===== config.mk =====
export PLATFORM = asap7
export DESIGN_NAME = uart_bus_sequencer
export DESIGN_NICKNAME = d
export VERILOG_FILES = /design/src/rtl/uart_seq_pkg.sv /design/src/rtl/uart_seq_fifo.sv /design/src/rtl/uart_bus_sequencer.sv
export SDC_FILE = /design/constraint.sdc
export NUM_CORES = 1
export LEC_CHECK = 0
export ABC_CLOCK_PERIOD_IN_PS = 308
export BUFFER_PORTS_ARGS = -buffer_cell BUFx2_ASAP7_75t_R
export CORE_MARGIN = 0.5
export CORE_UTILIZATION = 39
export CORNER = TC
export CTS_CLUSTER_DIAMETER = 50
export DETAILED_ROUTE_END_ITERATION = 10
export GPL_TIMING_DRIVEN = 0
export HOLD_SLACK_MARGIN = 8.0
export MAX_ROUTING_LAYER = M5
export PLACE_DENSITY_LB_ADDON = 0.2
export SLEW_MARGIN = 30
export SYNTH_ARGS = -nofsm -noshare
export SYNTH_HDL_FRONTEND = slang
export SYNTH_SLANG_ARGS = --single-unit

===== constraint.sdc =====
# times in ps, capacitances in fF
create_clock -name clk_i -period 308 [get_ports clk_i]
set_clock_uncertainty 15 [all_clocks]
set_input_delay 61.6 -clock clk_i [delete_from_list [all_inputs] [get_ports clk_i]]
set_output_delay 61.6 -clock clk_i [all_outputs]
set_load 1 [all_outputs]

===== src/rtl/uart_seq_pkg.sv =====
// Shared types and register-map constants for the UART bus sequencer.
// Imported by uart_seq_fifo and uart_bus_sequencer.
package uart_seq_pkg;

    typedef enum logic [2:0] {
        POLL     = 3'd0,
        RX_READ  = 3'd1,
        RX_CLR   = 3'd2,
        TX_LOAD  = 3'd3,
        TX_START = 3'd4,
        TX_WAIT  = 3'd5
    } seq_state_t;

    localparam logic REG_CTRL = 1'b0;
    localparam logic REG_DATA = 1'b1;

    localparam int unsigned CTRL_SEND_BIT  = 0;
    localparam int unsigned CTRL_RXNEW_BIT = 1;

endpackage


===== src/rtl/uart_seq_fifo.sv =====
// Circular transmit FIFO: push/pop with occupancy count; full pushes and empty pops are ignored.
// DEPTH must be a power of two so the pointers wrap naturally.
module uart_seq_fifo
    import uart_seq_pkg::*;
#(
    parameter int unsigned DEPTH = 8,
    parameter int unsigned WIDTH = 8
) (
    input  logic                     clk,
    input  logic                     reset,
    input  logic                     push,
    input  logic [WIDTH-1:0]         push_data,
    input  logic                     pop,
    output logic [WIDTH-1:0]         head,
    output logic [$clog2(DEPTH):0]   count,
    output logic                     full,
    output logic                     empty
);

    localparam int unsigned AW = $clog2(DEPTH);
    localparam logic [AW:0] FULL_COUNT = AW'(0) + (AW + 1)'(DEPTH);

    logic [WIDTH-1:0] mem [DEPTH];
    logic [AW-1:0]    wr_ptr;
    logic [AW-1:0]    rd_ptr;
    logic             do_push;
    logic             do_pop;

    assign full    = (count == FULL_COUNT);
    assign empty   = (count == '0);
    assign do_push = push && !full;
    assign do_pop  = pop && !empty;
    assign head    = mem[rd_ptr];

    always_ff @(posedge clk) begin
        if (reset) begin
            wr_ptr <= '0;
            rd_ptr <= '0;
            count  <= '0;
        end else begin
            if (do_push) begin
                wr_ptr <= wr_ptr + AW'(1);
            end
            if (do_pop) begin
                rd_ptr <= rd_ptr + AW'(1);
            end
            case ({do_push, do_pop})
                2'b10:   count <= count + (AW + 1)'(1);
                2'b01:   count <= count - (AW + 1)'(1);
                default: count <= count;
            endcase
        end
    end

    always_ff @(posedge clk) begin
        if (do_push) begin
            mem[wr_ptr] <= push_data;
        end
    end

endmodule


===== src/rtl/uart_bus_sequencer.sv =====
// Autonomous master for the UART register port: drains a TX FIFO and fetches received bytes.
// Optional TX_WAIT timeout abort is enabled by defining UART_SEQ_TIMEOUT_EN.
module uart_bus_sequencer
    import uart_seq_pkg::*;
#(
    parameter int unsigned FIFO_DEPTH = 8,
    parameter int unsigned TX_TIMEOUT = 100000
) (
    input  logic                          clk_i,
    input  logic                          reset_i,
    input  logic [7:0]                    tx_data_i,
    input  logic                          tx_valid_i,
    output logic                          tx_ready_o,
    output logic [7:0]                    rx_data_o,
    output logic                          rx_valid_o,
    output logic [31:0]                   uart_wdata_o,
    output logic                          uart_reg_sel_o,
    output logic                          uart_wr_o,
    input  logic [31:0]                   uart_rdata_i,
    output logic [$clog2(FIFO_DEPTH):0]   fifo_count_o,
    output logic                          busy_o,
    output logic                          tx_err_o
);

    if ((FIFO_DEPTH < 2) || ((FIFO_DEPTH & (FIFO_DEPTH - 1)) != 0) || (TX_TIMEOUT < 1)) begin : g_bad_params
        $error("uart_bus_sequencer: FIFO_DEPTH must be a power of two >= 2 and TX_TIMEOUT >= 1");
    end

    seq_state_t state;
    seq_state_t next_state;

    logic       ret_wait;
    logic       tx_inflight;
    logic       clr_inflight;
    logic       fifo_pop;
    logic       fifo_full;
    logic       fifo_empty;
    logic [7:0] fifo_head;
    logic       send;
    logic       rxnew;
    logic       unused_rdata_bits;

    assign send              = uart_rdata_i[CTRL_SEND_BIT];
    assign rxnew             = uart_rdata_i[CTRL_RXNEW_BIT];
    assign unused_rdata_bits = ^uart_rdata_i[31:8];

    uart_seq_fifo #(
        .DEPTH (FIFO_DEPTH),
        .WIDTH (8)
    ) u_fifo (
        .clk       (clk_i),
        .reset     (reset_i),
        .push      (tx_valid_i),
        .push_data (tx_data_i),
        .pop       (fifo_pop),
        .head      (fifo_head),
        .count     (fifo_count_o),
        .full      (fifo_full),
        .empty     (fifo_empty)
    );

    assign tx_ready_o = !fifo_full;
    assign busy_o     = (state != POLL) || !fifo_empty;

`ifdef UART_SEQ_TIMEOUT_EN
    localparam int unsigned TW = $clog2(TX_TIMEOUT + 1);

    logic [TW-1:0] wait_cnt;
    logic          timeout_hit;

    // Leaving TX_WAIT (including an RX excursion) restarts the count on re-entry.
    always_ff @(posedge clk_i) begin
        if (reset_i || (state != TX_WAIT)) begin
            wait_cnt <= '0;
        end else begin
            wait_cnt <= wait_cnt + TW'(1);
        end
    end

    assign timeout_hit = (wait_cnt == TW'(TX_TIMEOUT - 1));
`endif

    always_ff @(posedge clk_i) begin
        if (reset_i) begin
            state       <= POLL;
            ret_wait    <= 1'b0;
            tx_inflight <= 1'b0;
            rx_data_o   <= '0;
        end else begin
            state <= next_state;
            if ((next_state == RX_READ) && (state != RX_READ)) begin
                ret_wait <= (state == TX_WAIT);
            end
            if (state == RX_READ) begin
                rx_data_o <= uart_rdata_i[7:0];
            end
            if (state == TX_START) begin
                tx_inflight <= 1'b1;
            end else if (clr_inflight) begin
                tx_inflight <= 1'b0;
            end
        end
    end

    always_comb begin
        next_state     = state;
        uart_reg_sel_o = REG_CTRL;
        uart_wr_o      = 1'b0;
        uart_wdata_o   = '0;
        fifo_pop       = 1'b0;
        rx_valid_o     = 1'b0;
        tx_err_o       = 1'b0;
        clr_inflight   = 1'b0;

        case (state)
            POLL: begin
                if (rxnew) begin
                    next_state = RX_READ;
                end else if (!fifo_empty && !send) begin
                    next_state = TX_LOAD;
                end
            end
            RX_READ: begin
                uart_reg_sel_o = REG_DATA;
                next_state     = RX_CLR;
            end
            RX_CLR: begin
                // Rewriting send with the in-flight flag clears rxnew without disturbing a transmission.
                uart_wr_o    = 1'b1;
                uart_wdata_o = {31'b0, tx_inflight};
                rx_valid_o   = 1'b1;
                next_state   = ret_wait ? TX_WAIT : POLL;
            end
            TX_LOAD: begin
                uart_reg_sel_o = REG_DATA;
                uart_wr_o      = 1'b1;
                uart_wdata_o   = {24'b0, fifo_head};
                fifo_pop       = 1'b1;
                next_state     = TX_START;
            end
            TX_START: begin
                uart_wr_o    = 1'b1;
                uart_wdata_o = 32'h1;
                next_state   = TX_WAIT;
            end
            TX_WAIT: begin
                if (rxnew) begin
                    next_state = RX_READ;
                end else if (!send) begin
                    clr_inflight = 1'b1;
                    next_state   = POLL;
                end
`ifdef UART_SEQ_TIMEOUT_EN
                else if (timeout_hit) begin
                    uart_wr_o    = 1'b1;
                    uart_wdata_o = '0;
                    tx_err_o     = 1'b1;
                    clr_inflight = 1'b1;
                    next_state   = POLL;
                end
`endif
            end
            default: begin
                next_state = POLL;
            end
        endcase
    end

endmodule

==> out/metrics.yaml, run 1 <==
power-per-cell-area_nw_per_um2: 13600
die-area_um2: 191
rsz0062_at_grt: "yes"
slew_headroom: 0.807
ys_seq_area_frac: 0.410
drv_cap: 0
critPathMaxFanout: 7
synthFlopType: "DFFHQNx1"
synth_top_cell_area_share: 0.410
status: "finished with violations"
clkTransAtPathRegs_ps: 28
cts_buffers: 9
via_per_inst: 6.39
vias: 4570
ys_warn_count: 1
clock_sinks: 90
whs_path_depth: 2
avgSynthCellArea_um2: 0.123
critPathLaunchType: "flip-flop"
synth_most_common_cell: "DFFHQNx1"
max-clock-path-buffers: 2
die_h_um: 13.8
cp-end-kind: "output pin"
intPower_uw: 745
grt_usage: 0.109
hold_path_end: "u_fifo.mem[5][5]$_DFFE_PP_"
netSwitchingFraction: 0.273
whs_ps: 13.5
syn_to_final_growth_pct: 17.7
reg2reg_depth: 7
finalCritPeriodShare: 1.28
port_buffers: 43
synth_commonest_cells: "DFFHQNx1 (90), NAND2x1 (63), AO21x1 (58)"
insertion_delay_ps: 65
ios: 93
place.gp.congestion: 0.633
failed_checks: "negative setup slack"
p_switching_uw: 280
cp_data_arrival_time_ps: 318
detail-route-antenna-nets: 0
coreArea_um2: 162
final_max_slew_viol_count: 0
grt_pass1_wl_um: 2030
antenna_cells: 0
syn_inst: 520
setup_viol: 10
hpwl_um: 904
grt_pass1_vias: 4201
r2r-end: "u_fifo.mem[3][7]$_DFFE_PP_"
grt_overflow: 0
holdCritStartpoint: "tx_data_i[5]"
p_comb_frac: 0.260
row_count: 47
die_x_um: 13.8
cts_root_buffer: "BUFx4"
required_ps: 231
hold_path.class: "in -> reg"
r2r_start: "u_fifo.count[2]$_SDFFE_PP0P_"
p_seq_frac: 0.508
layout-drive-gt1-share: 0.386
reg2reg_slack_ps: -0.4
clockPowerShare: 0.231
hold_viol: 0
max_freq_ghz: 2.53
nets: 659
synth_top_cell_by_area: "DFFHQNx1"
preCtsSetupSlack_ps: -36.1
ys_ff_latch: 90
wire_per_inst_um: 1.76
worst_slack_ps: -86.9
vdd_drop_max_v: 0.00329
first_pass_iters: 4
cts_tree: "done"
htree_levels: 3
syn_area_um2: 64.0
yosysUniqueCellTypes: 31
p_leak_nw: 73.4
wl_um: 1260
grt_max_degree: 15
initial_core_util: 0.396
drc: 0
critPathKind: "reg -> out"
ys_top_cells_by_area: "DFFHQNx1 (41%), NAND2x1 (8.6%), AO21x1 (7.9%)"
min_period_ps: 395
tightest_slew_ps: 61.8
async_flop_share: 0
drtIter0Drc: 97
p_total_mw: 1.03
cell families (layout without fill, tap and decap cells):
family	after synthesis	count (layout)	synth area share
buf+inv	117	194	0.115
simple gates	164	164	0.233
compound gates	142	142	0.226
xor+xnor	6	6	0.0153
other cells	1	25	0.000684
flops	90	90	0.410
layer usage:
metal / up-vias / routed length (um) / track usage / part of all wire
M1: 1865 / - / - / -
M2: 2423 / 567 / 0.208 / 0.45
M3: 233 / 563 / 0.153 / 0.45
M4: 49 / 86 / 0.0223 / 0.068
M5: 0 / 44 / 0.0297 / 0.035
M6: 0 / 0 / - / 0
M7: - / 0 / - / 0
power groups by stage:
| stage | clock network (mW) | registers (mW) | logic [mW] |
|---|---|---|---|
| 3_3_place_gp | 0 | 0.537 | 0.253 |
| 4_1_cts | 0.241 | 0.521 | 0.266 |
| 3_5_place_dp | 0 | 0.538 | 0.255 |
| 6_report | 0.237 | 0.521 | 0.267 |
| 2_1_floorplan | 0 | 0.533 | 0.220 |
| 5_1_grt | 0.250 | 0.526 | 0.281 |
registers in the layout (all words and copies together) (netlist names), named ones only:
register and cells:
u_fifo.rd_ptr 3, u_fifo.mem 64, tx_inflight 1, u_fifo.wr_ptr 3
rx_data_o 8, ret_wait 1, state 3, u_fifo.count 4
metrics by stage:
step	area (um^2)	TNS, ps	util	instances
6_report	75.3	-645	0.466	715
5_1_grt	75.3	-758	0.466	715
4_1_cts	75.2	-664	0.465	714
3_5_place_dp	71.0	-272	0.439	681
3_3_place_gp	71.0	-273	0.439	681
2_1_floorplan	65.1	0	-	544
final cells by class:
cell class,instances,area [um^2]
plain buffers,59,5.34
clock buffers,14,1.91
clock inverters,2,0.146
fillers,857,86.4
inverters,57,2.58
multi-input cells,312,30.5
flip-flops and latches,90,26.2
well taps,94,2.74
tie cells,25,1.09
repair buffers,62,4.75
what timing repair did:
item / 4_1_cts / 5_1_grt
hold buffers: 8 / 0
endpoints found under the hold margin: 8 / 0
pin swaps: 2 / 1
gates resized for setup: 25 / 5
cloned: 1 / 0
setup buffers: 8 / 2
setup endpoints to repair: 11 / 16
cells in the final DEF, fill, tap and decap left out, types with 2 or more instances in the layout:
cell type and n:
NAND2x1 63, INVx3 2, BUFx2 86, OAI21x1 4, OA21x2 31, AND3x1 9
BUFx4f 7, BUFx6f 8, INVx1 53, AO21x1 58, AO32x1 2, OA211x2 43
TIELOx1 25, BUFx4 9, XNOR2x2 4, BUFx3 22, INVx2 3, AND4x1 10
OR4x1 7, OR2x2 3, NOR2x1 42, AND2x2 12, OR3x1 12, DFFHQNx1 90
worst max-delay path by stage:
stage | slack (ps) | to | cells after the start
floorplan | 2 | uart_wdata_o[1] | 6
global placement | -36 | uart_wdata_o[5] | 7
detailed placement | -36 | uart_wdata_o[5] | 7
CTS | -90 | uart_wdata_o[0] | 7
global route | -98 | uart_wdata_o[0] | 7
finish | -87 | uart_wdata_o[0] | 7
critical path, cell delays in order, from the launching register on:
cell      delay [ps]
DFFHQNx1          57
BUFx6f            26
BUFx12f           20
OA211x2           31
OR3x1             28
OA211x2           38
AO221x1           33
BUFx3             19
Power figures use the tool's default switching activity.
==> inputs of run 2 (changes only) <==
- SYNTH_HIERARCHICAL: not set -> 1
- SYNTH_MINIMUM_KEEP_SIZE: not set -> 0
==> run 2 against run 1 <==
The flow still finishes with violations (negative setup slack). Wire length up 14%. Final area up 8.7%. Highest routed layer unchanged. Worst setup slack worse by 18 ps.
==> out/metrics.yaml, run 2 <==
status: "finished with violations"
failed_checks: "negative setup slack"
hold_viol: 0  # unchanged
layout_common_cells: "DFFHQNx1 (88), BUFx2 (78), AO21x1 (61)"
cts_tree: "done"
coreArea_um2: 171  # +5.6%
use_m4: 0.0258  # +0.00354
clkTransAtPathRegs_ps: 27  # about the same
grt_use_m3: 0.165  # +0.0122
p_total_uw: 989  # -3.6%
die-area_um2: 203  # +6.6%
hpwl_um: 1020  # +13%
cp_data_arrival_time_ps: 336  # +18 ps
worst_slack_ps: -104  # -17.6 ps
synthFlopType: "DFFHQNx1"
postPlaceCellArea_um2: 76.4  # +7.6%
whs_ps: 12.7  # -0.758 ps
setup_viol: 10  # unchanged
die_h_um: 14.3  # +3.2%
reg2reg_depth: 10  # +3
max_freq_ghz: 2.42  # -4.3%
reg_top3: "u_fifo/mem x64, rx_data_o x8, u_fifo/count x4"
ys_warn_count: 33  # +32
cts_root_buffer: "BUFx4"
max-clock-path-buffers: 2  # unchanged
wl_m2_um: 638  # +13%
detail-route-antenna-nets: 0  # unchanged
preCtsSetupSlack_ps: -43.2  # -7.14 ps
drtIter0Drc: 157  # +62%
antenna_cells: 0  # unchanged
synth_most_common_cell: "DFFHQNx1"
first_pass_iters: 4  # unchanged
whs_path_depth: 3  # +1
cts_buffers: 9  # unchanged
drv_cap: 0  # unchanged
wire_per_inst_um: 1.92  # +8.6%
min_period_ps: 412  # +17.6 ps
place.gp.congestion: 0.602  # -4.9%
rsz0062_at_grt: "yes"
path_depth: 9  # +2
syn_to_final_growth_pct: 19.5
largest_reg_flops: 64  # unchanged
worstPathCellList: "BUFx6f > BUFx12f > NAND2x2 > OA211x2 > OR3x1 > AND2x2 > AO21x1 > AO22x1 > BUFx3"
nets: 693  # +5.2%
vias: 4892  # +7.0%
via_per_inst: 6.52  # +2.1%
critPathKind: "reg -> out"
fillers: 900  # +5.0%
grt_usage: 0.113  # +0.00431
top_usage_layer: "M2"
p_leak_nw: 85.2  # +16%
final_common_cell: "DFFHQNx1"
ys_seq_area_frac: 0.383  # -0.0271
finalCritPeriodShare: 1.34  # +0.0570
grt_pass1_vias: 4521  # +7.6%
insertion_delay_ps: 66  # about the same
ys_top_cells_by_area: "DFFHQNx1 (38%), OA211x2 (8.2%), AO21x1 (7.8%)"
grt_overflow: 0  # unchanged
clock_sinks: 90  # unchanged
syn_inst: 541  # +4.0%
hold_path.class: "in -> reg"
grt_max_degree: 16  # +1
critPathMaxFanout: 8  # +1
layout-drive-gt1-share: 0.416  # +0.0294
yosysUniqueCellTypes: 38  # +23%
async_flop_share: 0  # unchanged
syn_area_um2: 68.5  # +7.1%
critical_path.top_delay_family: "compound AO/OA/AOI/OAI gates"
wl_um: 1440  # +14%
dr_wl_m3_um: 665  # +18%
initial_core_util: 0.401  # +0.00560
power-per-cell-area_nw_per_um2: 12100  # -11%
final_max_slew_viol_count: 0  # unchanged
row_count: 48  # +2.1%
required_ps: 231  # about the same
avgSynthCellArea_um2: 0.127  # +2.9%
synth_top_cell_by_area: "DFFHQNx1"
grt_pass1_wl_um: 2280  # +12%
port_buffers: 42  # -2.3%
ys_ff_latch: 90  # unchanged
largest_register: "u_fifo/mem"
synth_commonest_cells: "DFFHQNx1 (90), AO21x1 (61), INVx1 (60)"
slew_headroom: 0.722  # -0.0847
htree_levels: 3  # unchanged
crit_buf_inv: 3  # unchanged
m2_usage: 0.217  # +0.00915
vdd_drop_max_v: 0.00386  # +18%
postLayoutCellArea_um2: 81.9  # +8.7%
fin_setup_tns_ps: -825  # -179 ps
synth_top_cell_area_share: 0.383  # -0.0271
crit_slowest_cell: "DFFHQNx1"
critPathLaunchType: "flip-flop"
die_x_um: 14.3  # +3.2%
cpPeakStageDelay_ps: 58  # about the same
ios: 93  # unchanged
tightest_slew_ps: 88.9  # +27.1 ps
drc: 0  # unchanged
cp-end-kind: "output pin"
wl_m4_um: 106  # +23%
-- run 2: changes by cell type after synthesis, moves of 10 or more --
cell / previous run / this run
AND2x2: 13 / 33
NAND2x1: 63 / 44
AOI21x1: 1 / 41
NOR2x1: 42 / 7
AND3x1: 10 / 29
AO21x2: 1 / 11
OA21x2: 31 / 2
-- run 2: routing by layer --
metal  vias to the layer above  part of all wire
M7                           -                 0
M6                           0                 0
M5                           0             0.018
M4                          45             0.074
M3                         266              0.46
M2                        2596              0.44
M1                        1985                 -
-- run 2: path summary, 6_finish.rpt --
| check | startpoint | end | slack [ps] |
|---|---|---|---|
| worst min register to register | u_fifo/mem[7][1]$_DFFE_PP_ | u_fifo/mem[7][1]$_DFFE_PP_ | 50 |
| worst max-delay path | flip-flop | uart_wdata_o[0] | -104 |
| worst min-delay path | reset_i | state[1]$_SDFF_PP0_ | 13 |
| worst max register to register | state[0]$_SDFF_PP0_ | u_fifo/count[2]$_SDFFE_PP0P_ | -13 |
-- run 2: cells by family (layout without fill, tap and decap cells) --
family	Yosys count	in the layout	share of synthesized area
adder cells (fa/ha/maj)	1	1	0.00298
buffers and inverters	121	210	0.130
XOR/XNOR	4	4	0.00936
AO/OA/AOI/OAI	174	174	0.270
AND/OR/NAND/NOR	150	150	0.204
flip-flops	90	90	0.383
other	1	25	0.000638
-- run 2: repair_timing --
action / in CTS / in global routing
pin swaps: 5 / 5
hold buffers: 4 / 3
endpoints found under the hold margin: 5 / 3
setup endpoints to repair: 12 / 13
resized for setup: 16 / 13
setup buffers: 16 / 9
gates cloned: 0 / 0
-- run 2: report_power, final --
part,internal (mW),leakage [nW],switching [mW],total (mW)
Combinational,0.155,62.4,0.118,0.273
Sequential,0.440,20.2,0.0424,0.482
Clock,0.109,2.60,0.125,0.233
-- run 2: final cells by class --
| class | count | area (um^2) | area share |
|---|---|---|---|
| plain buffers | 59 | 7.03 | 0.0858 |
| multi-input cells | 329 | 33.8 | 0.412 |
| well taps | 96 | 2.80 | 0.0342 |
| flip-flops and latches | 90 | 26.3 | 0.321 |
| clock buffers | 12 | 1.63 | 0.0199 |
| clock inverters | 4 | 0.365 | 0.00445 |
| inverters | 62 | 2.87 | 0.0351 |
| tie cells | 25 | 1.09 | 0.0133 |
| repair buffers | 73 | 6.08 | 0.0742 |
-- run 2: metrics by stage --
| stage | instances | utilization |
|---|---|---|
| 5_1_grt | 750 | 0.480 |
| 6_report | 750 | 0.480 |
| 3_5_place_dp | 703 | 0.447 |
| 3_3_place_gp | 703 | 0.447 |
| 2_1_floorplan | 565 | - |
| 4_1_cts | 739 | 0.472 |
-- run 2: tightest hold or removal path, stage by stage --
cell and delay [ps]:
BUFx2 13, BUFx2 23, NOR2x1 14
==> inputs of run 3 (changes only) <==
- CORE_UTILIZATION: 39 -> 51
==> run 3 against run 2 <==
The run still ends with negative setup slack unresolved. Total power is 2.0% lower. Critical path depth did not move. Count of clock-buffer cells in the layout up 3. Clock power shrank 12%. Via count up 0.18%. Worst setup slack got worse by 0.85 ps. Critical endpoint unchanged.
==> out/metrics.yaml, run 3 (same netlist as run 2, synthesis figures left out) <==
status: "finished with violations"
failed_checks: "negative setup slack"
syn_to_final_growth_pct: 19.7
final_max_slew_viol_count: 0  # unchanged
critPathKind: "reg -> out"
die_h_um: 12.6  # -12%
finalCritPeriodShare: 1.34  # +0.00277
first_pass_iters: 4  # unchanged
vdd_drop_max_v: 0.00488  # +26%
hold_viol: 0  # unchanged
worst_slack_ps: -105  # -0.854 ps
utilization: 0.629  # +0.149
layout_common_cells: "DFFHQNx1 (89), BUFx2 (80), AO21x1 (61)"
largest_register: "u_fifo/mem"
power-per-cell-area_nw_per_um2: 11800  # -2.1%
p_total_uw: 969  # -2.0%
insertion_delay_ps: 65  # about the same
tightest_slew_ps: 86.4  # -2.48 ps
drc: 0  # unchanged
cts_tree: "done"
cp-end-kind: "output pin"
min_period_ps: 413  # +0.854 ps
cts_root_buffer: "BUFx4"
cp_data_arrival_time_ps: 337  # about the same
clkTransAtPathRegs_ps: 26  # -2 ps
grt_max_degree: 14  # -2
rsz0062_at_grt: "yes"
place.gp.congestion: 0.666  # +11%
reg_top3: "u_fifo/mem x64, rx_data_o x8, u_fifo/count x4"
hpwl_um: 977  # -4.2%
slew_headroom: 0.730  # +0.00775
fillers: 696  # -23%
nets: 698  # +0.72%
die-area_um2: 159  # -22%
max-clock-path-buffers: 2  # unchanged
vias: 4901  # +0.18%
final_common_cell: "DFFHQNx1"
htree_levels: 3  # unchanged
wl_um: 1400  # -2.3%
grt_overflow: 0  # unchanged
clock_sinks: 90  # unchanged
drv_cap: 0  # unchanged
p_leak_nw: 85.8  # +0.73%
hold_path.class: "in -> reg"
m2_usage: 0.245  # +0.0278
row_count: 42  # -13%
critPathLaunchType: "flip-flop"
preCtsSetupSlack_ps: -49.8  # -6.62 ps
initial_core_util: 0.525  # +0.124
regArea_um2: 26.3  # about the same
critPathMaxFanout: 8  # unchanged
largest_reg_flops: 64  # unchanged
ios: 93  # unchanged
wire_per_inst_um: 1.89  # -1.4%
port_buffers: 42  # unchanged
multiInputGateArea_um2: 33.8  # unchanged
via_per_inst: 6.60  # +1.1%
drtIter0Drc: 149  # -5.1%
top_usage_layer: "M2"
grt_usage: 0.142  # +0.0285
detail-route-antenna-nets: 0  # unchanged
setup_viol: 10  # unchanged
cts_buffers: 9  # unchanged
required_ps: 231  # about the same
use_m4: 0.0226  # -0.00323
grt_pass1_wl_um: 2190  # -3.9%
max_freq_ghz: 2.42  # -0.21%
grt_pass1_vias: 4572  # +1.1%
die_x_um: 12.6  # -12%
coreArea_um2: 130  # -24%
grt_use_m3: 0.230  # +0.0647
antenna_cells: 0  # unchanged
layout-drive-gt1-share: 0.420  # +0.00443
==> run 3: cell type report <==
class,instances,share of cell area
tie,25,0.0133
clock buffer,15,0.0197
tap,84,0.0299
clock inverter,1,0.000889
inverter,62,0.0347
multi-input combinational,329,0.412
sequential,90,0.320
timing repair buffer,78,0.0834
buffer,59,0.0862
==> run 3: what timing repair did <==
action                                  CTS  global route
resized for setup                        16            10
pin swaps                                11            12
endpoints found under the setup margin   12            14
hold buffers                              1             6
setup buffers                            19            10
hold endpoints to repair                  2             6
==> run 3: path summary, 6_finish.rpt <==
kind / end / start / slack (ps) / depth (start not counted)
setup / recovery: uart_wdata_o[0] / flip-flop / -105 / 9
hold / removal: u_fifo/mem[0][6]$_DFFE_PP_ / tx_data_i[6] / 15 / 2
setup reg to reg: u_fifo/count[2]$_SDFFE_PP0P_ / state[0]$_SDFF_PP0_ / -8 / 10
hold reg to reg: flip-flop / u_fifo/rd_ptr[1]$_SDFFE_PP0P_ / 49 / 2
==> run 3: through the flow <==
| stage | setup TNS [ps] | cells | instance area [um^2] | hold WS (ps) |
|---|---|---|---|---|
| 3_3_place_gp | -216 | 691 | 76.0 | 50.0 |
| 5_1_grt | -919 | 743 | 82.0 | 11.9 |
| 3_5_place_dp | -210 | 691 | 76.0 | 50.2 |
| 2_1_floorplan | -10.0 | 565 | 70.5 | 44.0 |
| 6_report | -803 | 743 | 82.0 | 15.1 |
| 4_1_cts | -813 | 727 | 80.4 | 8.87 |
==> run 3: where the power goes <==
group	internal [mW]	switching [mW]	total, mW	leakage [nW]
sequential	0.440	0.0426	0.483	20.1
combinational	0.161	0.120	0.281	63.6
clock	0.0937	0.111	0.205	2.04
==> run 3: routing by layer <==
metal  routed length, um  share of wire
M7                     0              0
M6                     0              0
M5                    31          0.022
M4                   103          0.073
M3                   717           0.51
M2                   552           0.39
==> run 3: worst max-delay path: stages, from the launching register on <==
cell      delay, ps
DFFHQNx1         58
BUFx6f           28
BUFx12f          21
NAND2x2           7
OA211x2          35
OR3x1            33
AND2x2           24
AO21x1           19
AO22x1           25
BUFx3            18
